<file path="config.mk">
export PLATFORM = ihp-sg13g2
export DESIGN_NAME = i2c_reg_seq
export DESIGN_NICKNAME = d
export VERILOG_FILES = /design/src/rtl/i2c_pkg.sv /design/src/rtl/i2c_seq_timeout.sv /design/src/rtl/i2c_reg_seq.sv
export SDC_FILE = /design/constraint.sdc
export NUM_CORES = 1
export LEC_CHECK = 0
export ABC_AREA = 1
export ABC_CLOCK_PERIOD_IN_PS = 3650
export BUFFER_PORTS_ARGS = -buffer_cell sg13g2_buf_2
export CAP_MARGIN = 20
export CORE_MARGIN = 20
export CORE_UTILIZATION = 30
export DETAILED_ROUTE_END_ITERATION = 7
export GPL_ROUTABILITY_DRIVEN = 0
export PLACE_DENSITY = 0.55
export SYNTH_ARGS = -nofsm -noshare
export SYNTH_HDL_FRONTEND = slang
export SYNTH_SLANG_ARGS = --single-unit
</file>
<file path="constraint.sdc">
create_clock -name clk -period 3.65 [get_ports clk]
set_clock_uncertainty 0.05 [all_clocks]
set_input_delay 0.365 -clock clk [delete_from_list [all_inputs] [get_ports clk]]
set_output_delay 0.365 -clock clk [all_outputs]
set_load 0.05 [all_outputs]
</file>
<file path="src/rtl/i2c_pkg.sv">
// ----------------------------------------------------------------------------
// i2c_pkg : shared encodings for the I2C register sequencer and byte master
// Rev 1.0
// ----------------------------------------------------------------------------
`default_nettype none

package i2c_pkg;

  localparam int DEF_MAX_RD_LEN = 4;

  localparam logic RW_WRITE = 1'b0;
  localparam logic RW_READ  = 1'b1;

  typedef enum logic [1:0] {
    SEQ_IDLE   = 2'd0,
    SEQ_XFER   = 2'd1,
    SEQ_DRAIN  = 2'd2,
    SEQ_FINISH = 2'd3
  } seq_state_t;

  typedef enum logic [3:0] {
    MST_READY    = 4'd0,
    MST_START    = 4'd1,
    MST_COMMAND  = 4'd2,
    MST_SLV_ACK1 = 4'd3,
    MST_WR       = 4'd4,
    MST_RD       = 4'd5,
    MST_SLV_ACK2 = 4'd6,
    MST_MSTR_ACK = 4'd7,
    MST_STOP     = 4'd8
  } mst_state_t;

  // A zero length means one byte; anything above the limit is cut to the limit.
  function automatic logic [2:0] clamp_len(input logic [2:0] len, input int max_len);
    logic [2:0] res;
    res = len;
    if (len == 3'd0)
      res = 3'd1;
    else if (32'(len) > max_len)
      res = 3'(max_len);
    return res;
  endfunction

endpackage

`default_nettype wire

</file>
<file path="src/rtl/i2c_seq_timeout.sv">
// ----------------------------------------------------------------------------
// i2c_seq_timeout : watchdog counter, cleared on progress, expires at LIMIT
// Rev 1.0
// ----------------------------------------------------------------------------
`default_nettype none

module i2c_seq_timeout #(
  parameter int LIMIT = 2_000_000,
  parameter int W     = 21
) (
  input  logic clk,
  input  logic rst,
  input  logic clr,
  input  logic en,
  output logic expired
);

  logic [W-1:0] r_cnt;

  always_ff @(posedge clk) begin
    if (rst || clr)
      r_cnt <= '0;
    else if (en && !expired)
      r_cnt <= r_cnt + 1'b1;
  end

  assign expired = en && (r_cnt == W'(LIMIT));

endmodule

`default_nettype wire

</file>
<file path="src/rtl/i2c_reg_seq.sv">
// ----------------------------------------------------------------------------
// i2c_reg_seq : register write / burst read sequencer driving the I2C master
// Rev 1.0
// ----------------------------------------------------------------------------
`default_nettype none

module i2c_reg_seq
  import i2c_pkg::*;
#(
  parameter int MAX_RD_LEN     = DEF_MAX_RD_LEN,
  parameter int TIMEOUT_CYCLES = 2_000_000,
  parameter int TO_W           = 21
) (
  input  logic       clk,
  input  logic       rst,
  input  logic       cmd_valid,
  output logic       cmd_ready,
  input  logic       cmd_rw,
  input  logic [6:0] cmd_dev,
  input  logic [7:0] cmd_reg,
  input  logic [7:0] cmd_wdata,
  input  logic [2:0] cmd_len,
  output logic [7:0] rd_data,
  output logic       rd_valid,
  output logic       done,
  output logic       err_nack,
  output logic       err_timeout,
  output logic       m_enable,
  output logic [6:0] m_addr,
  output logic       m_rw,
  output logic [7:0] m_data_wr,
  input  logic       m_busy,
  input  logic       m_ready,
  input  logic [7:0] m_data_rd,
  input  logic       m_ack_error
);

  seq_state_t r_state, w_state_nx;
  logic       r_busy_prev, r_ack_prev;
  logic [2:0] r_bcnt, w_bcnt_nx;
  logic [2:0] r_rcnt, w_rcnt_nx;
  logic       r_rw, w_rw_nx;
  logic [7:0] r_wdata, w_wdata_nx;
  logic [2:0] r_len, w_len_nx;

  logic       w_cmd_ready_nx, w_rd_valid_nx, w_done_nx;
  logic       w_err_nack_nx, w_err_timeout_nx;
  logic       w_m_enable_nx, w_m_rw_nx;
  logic [6:0] w_m_addr_nx;
  logic [7:0] w_m_data_wr_nx, w_rd_data_nx;

  logic w_rise, w_fall, w_ack_rise;
  logic w_to_clr, w_to_en, w_to_exp;

  assign w_rise     = m_busy & ~r_busy_prev;
  assign w_fall     = ~m_busy & r_busy_prev;
  assign w_ack_rise = m_ack_error & ~r_ack_prev;

  assign w_to_en  = (r_state == SEQ_XFER) || (r_state == SEQ_DRAIN);
  assign w_to_clr = w_rise || w_fall || (w_state_nx != r_state);

  i2c_seq_timeout #(
    .LIMIT (TIMEOUT_CYCLES),
    .W     (TO_W)
  ) u_timeout (
    .clk     (clk),
    .rst     (rst),
    .clr     (w_to_clr),
    .en      (w_to_en),
    .expired (w_to_exp)
  );

  always_comb begin
    w_state_nx       = r_state;
    w_bcnt_nx        = r_bcnt;
    w_rcnt_nx        = r_rcnt;
    w_rw_nx          = r_rw;
    w_wdata_nx       = r_wdata;
    w_len_nx         = r_len;
    w_cmd_ready_nx   = cmd_ready;
    w_rd_data_nx     = rd_data;
    w_rd_valid_nx    = 1'b0;
    w_done_nx        = 1'b0;
    w_err_nack_nx    = err_nack;
    w_err_timeout_nx = err_timeout;
    w_m_enable_nx    = m_enable;
    w_m_addr_nx      = m_addr;
    w_m_rw_nx        = m_rw;
    w_m_data_wr_nx   = m_data_wr;

    case (r_state)
      SEQ_IDLE: begin
        w_cmd_ready_nx = 1'b1;
        if (cmd_valid) begin
          w_rw_nx          = cmd_rw;
          w_wdata_nx       = cmd_wdata;
          w_len_nx         = clamp_len(cmd_len, MAX_RD_LEN);
          w_m_enable_nx    = 1'b1;
          w_m_addr_nx      = cmd_dev;
          w_m_rw_nx        = RW_WRITE;
          w_m_data_wr_nx   = cmd_reg;
          w_err_nack_nx    = 1'b0;
          w_err_timeout_nx = 1'b0;
          w_bcnt_nx        = 3'd0;
          w_rcnt_nx        = 3'd0;
          w_cmd_ready_nx   = 1'b0;
          w_state_nx       = SEQ_XFER;
        end
      end

      SEQ_XFER: begin
        if (w_to_exp) begin
          w_m_enable_nx    = 1'b0;
          w_err_timeout_nx = 1'b1;
          w_done_nx        = 1'b1;
          w_state_nx       = SEQ_FINISH;
        end else if (w_ack_rise) begin
          w_err_nack_nx = 1'b1;
          w_m_enable_nx = 1'b0;
          w_state_nx    = SEQ_DRAIN;
        end else begin
          if (w_rise) begin
            w_bcnt_nx = r_bcnt + 3'd1;
            if (r_rw == RW_WRITE) begin
              if (r_bcnt == 3'd0) begin
                w_m_data_wr_nx = r_wdata;
              end else begin
                w_m_enable_nx = 1'b0;
                w_state_nx    = SEQ_DRAIN;
              end
            end else begin
              if (r_bcnt == 3'd0)
                w_m_rw_nx = RW_READ;
              // Dropping enable while the last byte is in flight makes the master NACK it.
              if (r_bcnt == r_len)
                w_m_enable_nx = 1'b0;
            end
          end
          // The fall at bcnt==1 closes the pointer byte and carries no read data.
          if (w_fall && (r_rw == RW_READ) && (r_bcnt >= 3'd2)) begin
            w_rd_data_nx  = m_data_rd;
            w_rd_valid_nx = 1'b1;
            w_rcnt_nx     = r_rcnt + 3'd1;
            if ((r_rcnt + 3'd1) == r_len)
              w_state_nx = SEQ_DRAIN;
          end
        end
      end

      SEQ_DRAIN: begin
        if (w_to_exp) begin
          w_m_enable_nx    = 1'b0;
          w_err_timeout_nx = 1'b1;
          w_done_nx        = 1'b1;
          w_state_nx       = SEQ_FINISH;
        end else if (!m_busy && m_ready) begin
          w_done_nx  = 1'b1;
          w_state_nx = SEQ_FINISH;
        end
      end

      SEQ_FINISH: begin
        w_cmd_ready_nx = 1'b1;
        w_state_nx     = SEQ_IDLE;
      end

      default: begin
        w_m_enable_nx  = 1'b0;
        w_cmd_ready_nx = 1'b1;
        w_state_nx     = SEQ_IDLE;
      end
    endcase
  end

  always_ff @(posedge clk) begin
    if (rst) begin
      r_state     <= SEQ_IDLE;
      r_busy_prev <= 1'b0;
      r_ack_prev  <= 1'b0;
      r_bcnt      <= 3'd0;
      r_rcnt      <= 3'd0;
      r_rw        <= RW_WRITE;
      r_wdata     <= 8'd0;
      r_len       <= 3'd1;
      cmd_ready   <= 1'b1;
      rd_data     <= 8'd0;
      rd_valid    <= 1'b0;
      done        <= 1'b0;
      err_nack    <= 1'b0;
      err_timeout <= 1'b0;
      m_enable    <= 1'b0;
      m_addr      <= 7'd0;
      m_rw        <= 1'b0;
      m_data_wr   <= 8'd0;
    end else begin
      r_state     <= w_state_nx;
      r_busy_prev <= m_busy;
      r_ack_prev  <= m_ack_error;
      r_bcnt      <= w_bcnt_nx;
      r_rcnt      <= w_rcnt_nx;
      r_rw        <= w_rw_nx;
      r_wdata     <= w_wdata_nx;
      r_len       <= w_len_nx;
      cmd_ready   <= w_cmd_ready_nx;
      rd_data     <= w_rd_data_nx;
      rd_valid    <= w_rd_valid_nx;
      done        <= w_done_nx;
      err_nack    <= w_err_nack_nx;
      err_timeout <= w_err_timeout_nx;
      m_enable    <= w_m_enable_nx;
      m_addr      <= w_m_addr_nx;
      m_rw        <= w_m_rw_nx;
      m_data_wr   <= w_m_data_wr_nx;
    end
  end

endmodule

`default_nettype wire

</file>
# Yosys cells after proc, flatten, opt, wreduce, memory -nomap -nowiden

Index checks and enable logic that the tools add are counted.

Eq/ne operators: 21
$add $sub $neg: 3
Multiplexer cells: 57
Magnitude comparators: 2
Reductions and logical operators: 29
Bitwise gates (word level): 9

Operators with widths:

| operator                | count |
|---|---|
| $mux W8                 | 6 |
| $mux W3                 | 9 |
| $mux W1                 | 22 |
| $add A21 B1 Y21 const B | 1 |
| $eq A21 B21 Y1 const B  | 1 |
| $mux W2                 | 10 |
| $pmux W8 S2             | 1 |
| $ne A2 B2 Y1 const B    | 7 |
| $reduce_and A7 Y1       | 2 |
| $pmux W3 S2             | 2 |
| $pmux W1 S2             | 5 |
| $reduce_and A5 Y1       | 2 |
| $ne A2 B1 Y1 const B    | 4 |
| $pmux W2 S4             | 1 |
| $reduce_and A4 Y1       | 2 |
| $add A3 B1 Y3 const B   | 2 |
| $eq A3 B3 Y1            | 2 |
| $logic_not A3 Y1        | 2 |
| $not A1 Y1              | 6 |
| $reduce_and A6 Y1       | 1 |
| $reduce_bool A2 Y1      | 3 |
| $logic_and A1 B1 Y1     | 5 |
| $ne A5 B3 Y1 const B    | 1 |
| $ne A5 B4 Y1 const B    | 1 |
| other kinds (16)        | 23 |

Flip-flop bits (word level): 73
Logic and storage cells: 140

# Logic depth before layout (Yosys ltp)

Gate-level depths: netlist of run 1.

Word-level depth: 12
Gate-level depth with buffers: 13
Depth with buffers taken out: 11

# Modules after synthesis

A second synthesis of run 1 with hierarchy kept.

Cells, all modules: 465
Area total of the unflattened synthesis: 6841.8 sq um

Modules (own cells, without submodules):

| module          | instances | area each (sq um) | cells each | seq. area each (sq um) |
|---|---|---|---|---|
| i2c_reg_seq     | 1         | 4597.4            | 304        | 2547.4 |
| i2c_seq_timeout | 1         | 2244.4            | 161        | 1028.8 |

# Worst setup path after synthesis of run 1

OpenSTA, ideal clock, no wires.

Path type: input port to flip-flop
Start: input port cmd_valid
End: register m_data_wr[5]
Path buffers: 2
Stages on the path: 11
Data arrival time: 1.268 ns
Data required time: 3.480 ns
Setup slack: 2.212 ns
Library setup time: 0.120 ns
Path through: inv_1 nor3_2 inv_4 nand2_2 nand3_1 buf_2 nor2_2 buf_8 nand3_1 nand2_1 nor2_1

Longest elaborated chain between the ends: 2

RTL lines:

| what                               | line               | RTL |
|---|---|---|
| start: declaration                 | i2c_reg_seq.sv:16  | `input logic cmd_valid,` |
| $ne A2 B2 Y1 (no source line)      | n/a                |  |
| $reduce_and A7 Y1 (no source line) | n/a                |  |
| end signal: assignment             | i2c_reg_seq.sv:213 | `m_data_wr <= w_m_data_wr_nx;` |
| end: declaration                   | i2c_reg_seq.sv:31  | `output logic [7:0] m_data_wr,` |

No other way between the ends.
A chain may end at the register's enable or synchronous reset.

# Worst setup path in the final report of run 1

Start: register r_state[0]
End: register u_timeout.r_cnt[12]

Longest elaborated chain between the ends: 11
Elaborated cells on any way between the ends: 22
Classes of those cells: eq/ne (4); mux (11); reduce/logical (7)

RTL lines:

| what                     | line                  | RTL |
|---|---|---|
| start: declaration       | i2c_reg_seq.sv:38     | `seq_state_t r_state, w_state_nx;` |
| start signal: assignment | i2c_reg_seq.sv:196    | `r_state <= w_state_nx;` |
| $mux W2                  | i2c_reg_seq.sv:125    | `if (r_bcnt == 3'd0) begin` |
| $mux W2                  | i2c_reg_seq.sv:124    | `if (r_rw == RW_WRITE) begin` |
| $mux W2                  | i2c_reg_seq.sv:122    | `if (w_rise) begin` |
| $mux W2                  | i2c_reg_seq.sv:144    | `if ((r_rcnt + 3'd1) == r_len)` |
| $mux W2                  | i2c_reg_seq.sv:140    | `if (w_fall && (r_rw == RW_READ) && (r_bcnt >= 3'd2)) begin` |
| $mux W2                  | i2c_reg_seq.sv:117    | `end else if (w_ack_rise) begin` |
| $mux W2                  | i2c_reg_seq.sv:112    | `if (w_to_exp) begin` |
| $pmux W2 S4              | i2c_reg_seq.sv:91     | `case (r_state)` |
| $ne A2 B2 Y1             | i2c_reg_seq.sv:60     | `assign w_to_clr = w_rise \|\| w_fall \|\| (w_state_nx != r_state);` |
| $logic_or A1 B1 Y1       | i2c_reg_seq.sv:60     |  |
| $logic_or A1 B1 Y1       | i2c_seq_timeout.sv:21 | `if (rst \|\| clr)` |
| end signal: assignment   | i2c_seq_timeout.sv:24 | `r_cnt <= r_cnt + 1'b1;` |
| end: declaration         | i2c_seq_timeout.sv:18 | `logic [W-1:0] r_cnt;` |

Parallel ways exist; a longest one is shown, timed or not.

==> run summary, run 1 <==
The flow ran to the end, but the final reports show violations. The final reports fail on max-fanout violations. The post-route minimum period came out at ~1.8 ns. Synthesis inferred 73 register bits. The number of nets in the layout came out at 676. Of the total synthesized cell area, the portion taken by XOR and XNOR cells is 0.03173. The wire length of the first global-routing pass came out at around 21000 um. The total power of the final layout came out at between 0.002 and 0.0025 W. The main combinational cell family by area after synthesis is simple AND/OR/NAND/NOR gates. The Metal2 wire length is slightly below 7000 um. The synthesized area per cell came out at around 15 um^2. The power share of the combinational group came out at 0.093. The relative area change from synthesis to final layout is 28.61%. The critical path depth in cells is 11.

The number of antenna cells inserted is 0. The multiplexer area fraction after synthesis is 0. Dividing the detail-routed via count by the number of cells gives between 5 and 6. For the pin with the worst max-slew slack, the measured transition is around 0.34 ns. The number of pins with negative max-slew slack in the final report is 0. The total setup buffers inserted after CTS came out at 0. Counting instances, the worst hold path has a depth of 3.

The TritonCTS buffer count came out at 17. The length of routed Metal3 wiring came out at 6049 um. The number of filler instances in the final layout is about 1400. The number of clock sinks is 73. The routed design uses roughly 170 um of Metal4 wire.

In this run the number of H-tree levels came out at 4. The cell leakage power is approximately 870 nW. The number of nets with antenna violations after routing came out at 0.

The starting density of the core came out at 0.3088. The share of total power dissipated in the clock network is 0.406. The iteration-0 DRC count of the detailed router is ~110. The worst hold margin came out at 0.1817 ns. STA classifies the critical path startpoint as a flop. The routed wire length per instance is between 20 and 25 um. The critical path data required time came out at 3.76 ns.

The number of antenna violations at the first check in global routing is 0. Setup violations remaining at the end of the flow were counted as 0. The peak supply drop is 5574 uV. The total half-perimeter wirelength after legalization and detailed placement came out at around 11000 um.

Of the cells placed in the final design, the portion with a size suffix greater than 1 is 0.1484. Row generation in the floorplan step produced 39 rows. Setup repair after global routing left no endpoint under its margin. The overall track demand over capacity in global routing is 0.04973. For this block, the routed nets add up to approximately 13000 um of wire.

The proportion of synthesized chip area in sequential cells is 0.5212. The count of maximum capacitance violations is 0. The depth of the worst register-to-register path came out at 11. In this design, the stage delay of the slowest critical-path cell is approximately 0.22 ns. The kind of end point of the critical path is a flop. The area fraction in and, or, nand and nor cells after synthesis is 0.2480. Entering global routing, the biggest net connects 17 pins. The clock-pin slew on the worst setup and hold paths came out at approximately 0.030 ns. The switching part of the total is 0.1910. TritonCTS built the clock tree.

The fraction of the mapped netlist area in compound gates is 0.1309. For the final routed database, the setup TNS stands at 0 ns. The via count of the first global-routing pass is 3497. The count of warnings emitted by yosys came out at 1.

The core region is ~0.022 mm^2. The worst setup path is of the flop to flop kind. The clock latency of the later-clocked register in the worst-skew pair is approximately 0.3 ns.

Traced cell by cell, the critical path runs through inv_1, nor2_2, buf_1, nor2_1, inv_1, nand2_2, buf_1, nor3_2, and2_1, nor2_1, nor3_1. The worst max-slew margin expressed relative to the limit came out at 0.8648. The final period utilization came out at 0.4803.

After detailed routing, the number of remaining DRC violations is 0. The tightest min-delay check is of the input port to flop type. The cell type group with the largest total delay on the critical path is simple AND/OR/NAND/NOR gates. The maximum number of buffers from clock root to sink came out at 2. Synthesis produced a netlist whose cell count is 468. The distinct cell type count after synthesis came out at 25.

The chip width came out at roughly 190 um. In this run the power spent charging and discharging nets is around 0.00044 W. In this run, placement finished with an instance count of slightly above 600. The area enclosed by the die boundary is ~0.037 mm^2. The global-route congestion overflow total is 0. The number of optimization iterations in the first detailed-route pass is 4.

Detailed routing inserted a total of between 3000 and 4000 vias. The number of standard cells in the layout, taps in and fillers out came out at 640. The number of tap cells added at floorplan came out at 0. The maximum achievable frequency is roughly 570 MHz. Internal power comes to roughly 0.0019 W. The data arrival time at the worst-slack endpoint came out at 1.86 ns. The maximum fanout along the worst path came out at 8. The number of max-fanout violations in the final report came out at 1. The number of buffers and inverters on the critical path is 4. The slowest stage of the critical path is the dfrbpq_1 cell. The number of failing hold endpoints at the final stage is 0. The setup slack of the most critical reg-to-reg path is roughly 1.9 ns.

The highest signal layer in the routed design is Metal4. Gates resized during post-CTS repair numbered 0. The count of buffers from port buffering is 70. The library cells used most frequently in the layout, excluding fill and tap cells, are 73 x dfrbpq_1, 73 x tiehi, 71 x nand2_1. In this run the power density over the cells is 261.6 mW/mm^2. The clock root buffer master is buf_8. The most used flip-flop cell after synthesis is dfrbpq_1.

between 70 and 80 I/O pins were placed. The cell area after synthesis is 0.006862 mm^2. The die height is 191.2 um. Of the total power, registers draw 0.501.

The hold-fix buffer count after cts is 0.
==> state kept, by name, indices dropped and copies added (netlist names), 2 cells and up <==
signal           cells
u_timeout.r_cnt     21
m_data_wr            8
r_wdata              8
rd_data              8
m_addr               7
r_bcnt               3
r_len                3
r_rcnt               3
r_state              2
==> tightest hold or removal path: cells and delay by family <==
kind                   cells  cell delay (ns)
AO/OA/AOI/OAI              1             0.05
buffers and inverters      2             0.09
==> layer usage <==
layer   global-route usage  up-vias
Metal5                   0        -
Metal4                   0        0
Metal3             0.08327       35
Metal2              0.1197     1374
Metal1                   -     1850
==> cells by family (layout without fill, tap and decap cells) <==
logic type             after synthesis  in the layout
AO/OA/AOI/OAI                       99             99
XOR/XNOR                            15             15
buffers and inverters               73            173
flip-flops                          73             73
other                                1             73
AND/OR/NAND/NOR                    207            207
==> cells in the mapped netlist, types with 2 or more instances <==
cell      instances  area share
nor2b_1           8       0.011
nand2b_1          5      0.0066
and2_1            8       0.011
nor2_1           58       0.061
inv_1            54       0.043
a21oi_1          59       0.078
and3_1            2      0.0037
buf_2             5      0.0066
nand2_2           2      0.0032
nor4_1            4      0.0063
nor3_2            3      0.0071
nor3_1           17       0.022
buf_1            12       0.013
o21ai_1          40       0.053
dfrbpq_1         73        0.52
nand3b_1          2      0.0037
nand2_1          71       0.075
xor2_1            4      0.0085
nand3_1          21       0.028
nand4_1           4      0.0063
nor2_2            2      0.0032
xnor2_1          11       0.023
==> power by group through the flow <==
stage / Combinational, W / Clock [W] / Sequential (W)
CTS: 0.000216 / 0.000958 / 0.00116
detailed placement: 0.000216 / 0 / 0.00117
floorplan: 0.000111 / 0 / 0.00120
global route: 0.000239 / 0.000989 / 0.00116
finish: 0.000215 / 0.000936 / 0.00116
global placement: 0.000212 / 0 / 0.00117
==> final timing paths <==
check | endpoint | from
max | u_timeout.r_cnt[12]$_SDFFE_PP0P_ | r_state[0]$_SDFF_PP0_
min | rd_data[4]$_SDFFE_PP0P_ | m_data_rd[4]
max reg2reg | u_timeout.r_cnt[12]$_SDFFE_PP0P_ | r_state[0]$_SDFF_PP0_
min reg2reg | m_data_wr[3]$_SDFFE_PP0P_ | m_data_wr[3]$_SDFFE_PP0P_
==> layout make-up <==
class / count / area [um^2] / area share
sequential: 73 / 3576 / 0.4052
timing repair buffer: 94 / 809.2 / 0.09169
tie: 73 / 529.8 / 0.06003
multi-input combinational: 321 / 2818 / 0.3193
clock buffer: 17 / 749.3 / 0.08491
clock inverter: 7 / 38.10 / 0.004317
inverter: 55 / 304.8 / 0.03454
==> per-stage QoR <==
stage / instance area (um^2) / utilization / setup slack, ns
floorplan: 7385 / - / 2.212
detailed placement: 8038 / 0.3618 / 1.839
global placement: 8038 / 0.3618 / 1.898
global route: 8825 / 0.3972 / 1.708
finish: 8825 / 0.3972 / 1.897
CTS: 8825 / 0.3972 / 1.899
(Power assumes the default switching activity.)
==> run 2: changes to the inputs <==
Settings changed: ABC_CLOCK_PERIOD_IN_PS 3650 to 1550, PLACE_DENSITY 0.55 to 0.57.
Clock period 3.65 ns to 1.55 ns, I/O delays scaled along.
==> run summary, run 2 (synthesis gave the netlist of run 1 again) <==
The critical path data required time is about 1.7 ns. The register with the most flip-flops is u_timeout.r_cnt. The count of maximum capacitance violations came out at 0.

The area enclosed by the die boundary is between 0.03 and 0.04 mm^2. 0 antenna diodes ended up in the layout. The post-route cell area came out at ~0.0094 mm^2. For the worst-skew pair, the clock arrives at the later sink with an insertion delay of about 0.29 ns.

The core area came out at ~0.022 mm^2. The number of standard-cell rows in the floorplan came out at 39. The iteration-0 DRC count of the detailed router came out at 135. For this block, the routed nets add up to approximately 14000 um of wire.

STA classifies the critical path startpoint as a flop. The maximum number of buffers from clock root to sink is 2. The worst pin sits at a relative slew slack of 0.8650. The kind of end point of the critical path is a flop. The number of pins with negative max-slew slack in the final report came to 0. The number of antenna violations at the first check in global routing is 0.

The H-tree was split into 4 levels. The cell type group with the largest total delay on the critical path is simple AND/OR/NAND/NOR gates. Of the cells placed in the final design, the portion with a size suffix greater than 1 is 0.1713. After filler insertion, the fill cell instance count of the layout stands at 1408. The post-place instance area came out at 0.008127 mm^2.

The starting density of the core came out at 0.3088. The actual transition at the worst max-transition pin came out at approximately 0.34 ns. The data arrival time at the worst-slack endpoint came out at 1.58 ns. The final period utilization came out at 0.9440. For this design, the slowest cell found on the critical path is dfrbpq_1. The count of buffers from port buffering is 70.

The checks that failed: max-fanout violations. The peak supply drop is between 20000 and 25000 uV. CTS placed an instance of buf_8 at the clock tree root. The stage delay of the slowest cell on the critical path came out at 0.22 ns. The cell leakage power came out at about 850 nW. In the layout the commonest cells are 77 x buf_2, 73 x tiehi, 69 x nand2_1.

The global-route congestion overflow total came out at 0. The total power divided by cell area is approximately 580 mW/mm^2. The TritonCTS buffer count came out at 17. The post-route minimum period came out at about 1.5 ns.

The number of failing hold endpoints at the final stage is 0. The number of max-fanout violations in the final report is 1. After detailed routing, the number of remaining DRC violations is 0. The setup slack of the most critical reg-to-reg path came out at roughly 0.087 ns. The top-level I/O count is between 70 and 80. Counting stages on the worst path, the most repeated cell is buf_1. The run finished, with violations left. The number of tap cells added at floorplan is 0.

The maximum fanout along the worst path came out at 8. For this design, the sink count on the clock tree is 73. The via-per-instance ratio is ~5.0. For this run, the top clock speed supported by timing is roughly 680 MHz. Leaving out fill and tap cells, the most frequent cell in the layout is buf_2.

TritonCTS built the clock tree. Clock-pin slew was measured on the worst setup and hold paths at approximately 0.030 ns. The via count of the first global-routing pass came out at 3445. The min-delay analysis places its worst path in the category input port to flop.

The number of nets with antenna violations after routing came out at 0. The number of nets in the layout is 713. The critical path is of the flop to flop type.

Setup violations remaining at the end of the flow were counted as 0. The number of optimization iterations in the first detailed-route pass came out at 4. The buffering stage count on the worst path with inverters included came out at 3.

Across all layers, the routed design uses approximately 3400 vias. Walking the worst path, the cells encountered are inv_1, nand2b_1, nor3_1, nand3_1, nand2b_2, and3_1, buf_1, buf_1, a21oi_1. The die height is approximately 190 um. The setup TNS after final layout is 0 ns.

Compared with the post-synthesis result, the final layout area differs by 36.75%. For this run, the total global-route usage over all layers was measured as 0.05051. The total half-perimeter wirelength after legalization and detailed placement is roughly 11000 um.

The flip-flop count of the largest register after layout came out at 21. The chip width is approximately 190 um. The routed wire length per instance came out at 20.07 um. The wire length of the first global-routing pass is roughly 21000 um. Entering global routing, the biggest net connects 17 pins.
run 2: cell types whose count changed in the layout (fill, tap and decap cells not counted), moves of 2 or more:
cell / delta
buf_2: +7
nand2_1: -2
nor4_1: -2
nor4_2: +2
nand2_2: +2
dfrbpq_1: -5
dlygate4sd3_1: +24
buf_1: +5
dfrbpq_2: +5
nor2b_2: +2
nor2b_1: -2
run 2: final timing paths:
check	end	depth (start not counted)	startpoint
min reg2reg	m_data_wr[2]$_SDFFE_PP0P_	2	m_data_wr[2]$_SDFFE_PP0P_
max	rd_data[1]$_SDFFE_PP0P_	9	u_timeout.r_cnt[16]$_SDFFE_PP0P_
max reg2reg	rd_data[1]$_SDFFE_PP0P_	9	u_timeout.r_cnt[16]$_SDFFE_PP0P_
min	r_wdata[5]$_SDFFE_PP0P_	3	cmd_wdata[5]
run 2: layer usage:
metal / routed length [um] / up-vias / GRT usage
Metal5: 0 / - / 0
Metal4: 228 / 0 / 0
Metal3: 6041 / 43 / 0.08289
Metal2: 7318 / 1448 / 0.1237
Metal1: - / 1919 / -
run 2: report_power, final:
| part | internal [W] | switching [W] |
|---|---|---|
| Clock | 0.00155 | 0.000637 |
| Sequential | 0.00268 | 0.0000409 |
| Combinational | 0.000202 | 0.000359 |
| Total | 0.00444 | 0.00104 |
run 2: cell type report:
class	count	area [um^2]	area share
Inverter	55	306.6	0.03268
Tie cell	73	529.8	0.05646
Clock buffer	17	749.3	0.07985
Clock inverter	7	38.10	0.004060
Multi-Input combinational cell	321	2859	0.3047
Sequential cell	73	3585	0.3821
Timing Repair Buffer	131	1315	0.1402
run 2: stage by stage:
| stage | worst slack (ns) | utilization | cells | hold WS, ns | power, W |
|---|---|---|---|---|---|
| detailed placement | 0.03512 | 0.3658 | 627 | 0.2284 | 0.003263 |
| CTS | 0.02945 | 0.4159 | 671 | 0.0008881 | 0.005528 |
| finish | 0.08674 | 0.4223 | 677 | 0.03293 | 0.005477 |
| global placement | 0.07276 | 0.3658 | 627 | 0.2278 | 0.003256 |
| floorplan | 0.2682 | - | 540 | 0.1966 | 0.003097 |
| global route | -0.01455 | 0.4223 | 677 | 0.01249 | 0.005673 |
run 2: what timing repair did:
| item | 4_1_cts | 5_1_grt |
|---|---|---|
| hold buffers | 20 | 4 |
| gates resized for setup | 0 | 17 |
| hold endpoints to repair | 19 | 4 |
| endpoints found under the setup margin | 0 | 21 |
| setup buffers | 0 | 2 |
run 2: tightest hold or removal path, delay by kind of cell:
family,cells,cell delay (ns)
buffers and inverters,1,0.06
AOI/OAI and AO/OA,2,0.12
==> run 3: changes to the inputs <==
Settings changed: PLACE_DENSITY 0.57 to 0.58.
==> run summary, run 3 (synthesis gave the netlist of run 1 again) <==
The number of optimization iterations in the first detailed-route pass came out at 4. The via count of the first global-routing pass was 3650. The post-place instance area came out at 0.008112 mm^2.

During I/O placement, the number of pins put on the boundary was 71. The flip-flop count of the largest register after layout came out at 21. The data arrival time at the worst-slack endpoint came out at 1.55 ns.

The type of origin of the critical path is a flop. CTS placed an instance of buf_8 at the clock tree root. The cell leakage power came out at ~850 nW.

The final reports fail on max-fanout violations. The global-route congestion overflow total is 0. The worst path in the final design needs a cycle of 1.429 ns, including I/O delays and setup. Dividing the final minimum period by the clock period gives 0.9220. Along the worst path, the maximum fanout reaches 8. The number of failing hold endpoints at the final stage came to 0. The number of nets in the layout is approximately 710. The worst pin sits at a relative slew slack of 0.9138. The TritonCTS buffer count came out at 17. In this run, placement finished with an instance count of roughly 620. The setup-violating endpoint count in the final report came out at 0. The via-per-instance ratio came out at between 5 and 6. The clock latency of the later-clocked register in the worst-skew pair came out at between 0.2 and 0.3 ns.

The remaining design rule violation count is 0. The number of pins with negative max-slew slack in the final report came out at 0. The count of buffers added on input and output ports is 70. The worst setup path is of the flop to flop kind. The total power of the final layout came out at 0.005484 W. The die height came out at between 150 and 200 um. The total half-perimeter wirelength after legalization and detailed placement is 10430 um.

The maximum level of the CTS H-tree is 4. The number of antenna cells inserted came out at 0. The core occupancy in the finished layout came out at 0.4201. The peak supply drop is 9407 uV. The pin count of the biggest net entering global routing is 17. On the final layout, the worst hold slack is approximately 0.024 ns. The chip width came out at 191.2 um. The number of max-fanout violations in the final report is 1.

The run finished, with violations left. The core area is 0.02222 mm^2. The starting density of the core came out at 0.3088. The routed wire length per instance is 19.84 um. After detailed routing, the total wire length is between 10000 and 15000 um. u_timeout.r_cnt holds more flip-flops than any other register.

The maximum achievable frequency is 699.7 MHz. The kind of end point of the critical path is a flop. In this run the core area contains 39 standard-cell rows. The number of nets with antenna violations after routing came out at 0.

The first global-routing pass estimated between 20000 and 25000 um of wire. The critical path data required time came out at 1.67 ns. The number of tap cells added at floorplan is 0. The min-delay analysis places its worst path in the category input port to flop. The tree built by TritonCTS fans out to between 70 and 80 sinks. The clock-pin slew on the worst setup and hold paths came out at 0.03 ns. The count of maximum capacitance violations is 0.

The area enclosed by the die boundary came out at around 0.037 mm^2. The TritonCTS clock tree is built. The clock passes through at most 2 buffers. The finished cells cover between 0.009 and 0.01 mm^2. The actual transition at the worst max-transition pin came out at about 0.22 ns. The number of standard cells in the layout, taps in and fillers out is 673.

The fraction of layout cells with a size suffix above 1 came out at 0.1753. The overall track demand over capacity in global routing is 0.05080. The most common cell after layout, fill and taps aside is buf_2.

In this run, the number of DRC markers left after iteration 0 of detailed routing was roughly 130. The number of antenna violations at the first check in global routing came out at 0. The relative area change from synthesis to final layout is 36.04%.

The total power divided by cell area is between 500 and 600 mW/mm^2. The library cells used most frequently in the layout, excluding fill and tap cells, are 78 x buf_2, 73 x tiehi, 71 x nand2_1. The detailed-route via count came out at roughly 3400.
-- run 3: cell types whose count changed in the layout (fill, tap and decap cells not counted), sizes merged --
cell,before,now
buf,124,123
dlygate4sd3,24,21
-- run 3: final cells by class --
| type | count | area, um^2 |
|---|---|---|
| fillers | 1399 | 12880 |
| inverters | 55 | 304.8 |
| clock buffers | 17 | 749.3 |
| multi-input cells | 321 | 2852 |
| tie cells | 73 | 529.8 |
| repair buffers | 127 | 1276 |
| flip-flops and latches | 73 | 3585 |
| clock inverters | 7 | 38.10 |
-- run 3: report_power, final --
part / switching [W] / internal [W] / total [W]
Combinational: 0.000358 / 0.000199 / 0.000557
Sequential: 0.0000406 / 0.00268 / 0.00272
Clock: 0.000648 / 0.00155 / 0.00220
Total: 0.00105 / 0.00444 / 0.00548
-- run 3: per-layer routing --
metal / global-route usage / wire (um) / up-vias
Metal1: - / - / 1912
Metal2: 0.1192 / 7069 / 1425
Metal3: 0.08744 / 6175 / 30
Metal4: 0 / 107 / 0
Metal5: 0 / 0 / -
-- run 3: stage by stage --
step / setup TNS, ns / worst slack [ns]
floorplan: 0 / 0.2682
global placement: 0 / 0.07708
detailed placement: 0 / 0.07025
CTS: 0 / 0.04497
global route: -0.002322 / -0.001835
finish: 0 / 0.1209
-- run 3: final timing paths --
| check | to | from | cells past startpoint | slack, ns |
|---|---|---|---|---|
| worst max register to register | r_len[1]$_SDFFE_PP0P_ | r_state[1]$_SDFF_PP0_ | 7 | 0.12 |
| worst min-delay path | r_wdata[5]$_SDFFE_PP0P_ | cmd_wdata[5] | 3 | 0.02 |
| worst min register to register | m_data_wr[3]$_SDFFE_PP0P_ | m_data_wr[3]$_SDFFE_PP0P_ | 2 | 0.23 |
| worst max-delay path | r_len[1]$_SDFFE_PP0P_ | r_state[1]$_SDFF_PP0_ | 7 | 0.12 |
-- run 3: what timing repair did --
action | 4_1_cts | 5_1_grt
setup buffers | 0 | 4
hold buffers | 21 | 0
resized for setup | 0 | 21
endpoints found under the hold margin | 20 | 0
setup endpoints to repair | 0 | 40
-- run 3: critical path, stage by stage, from the launching register on --
cell and delay [ns]:
dfrbpq_1 0.23, nor3_2 0.19, inv_4 0.10, buf_1 0.12, nor2_1 0.11, nand2_1 0.08, a21oi_1 0.07, dlygate4sd3_1 0.37
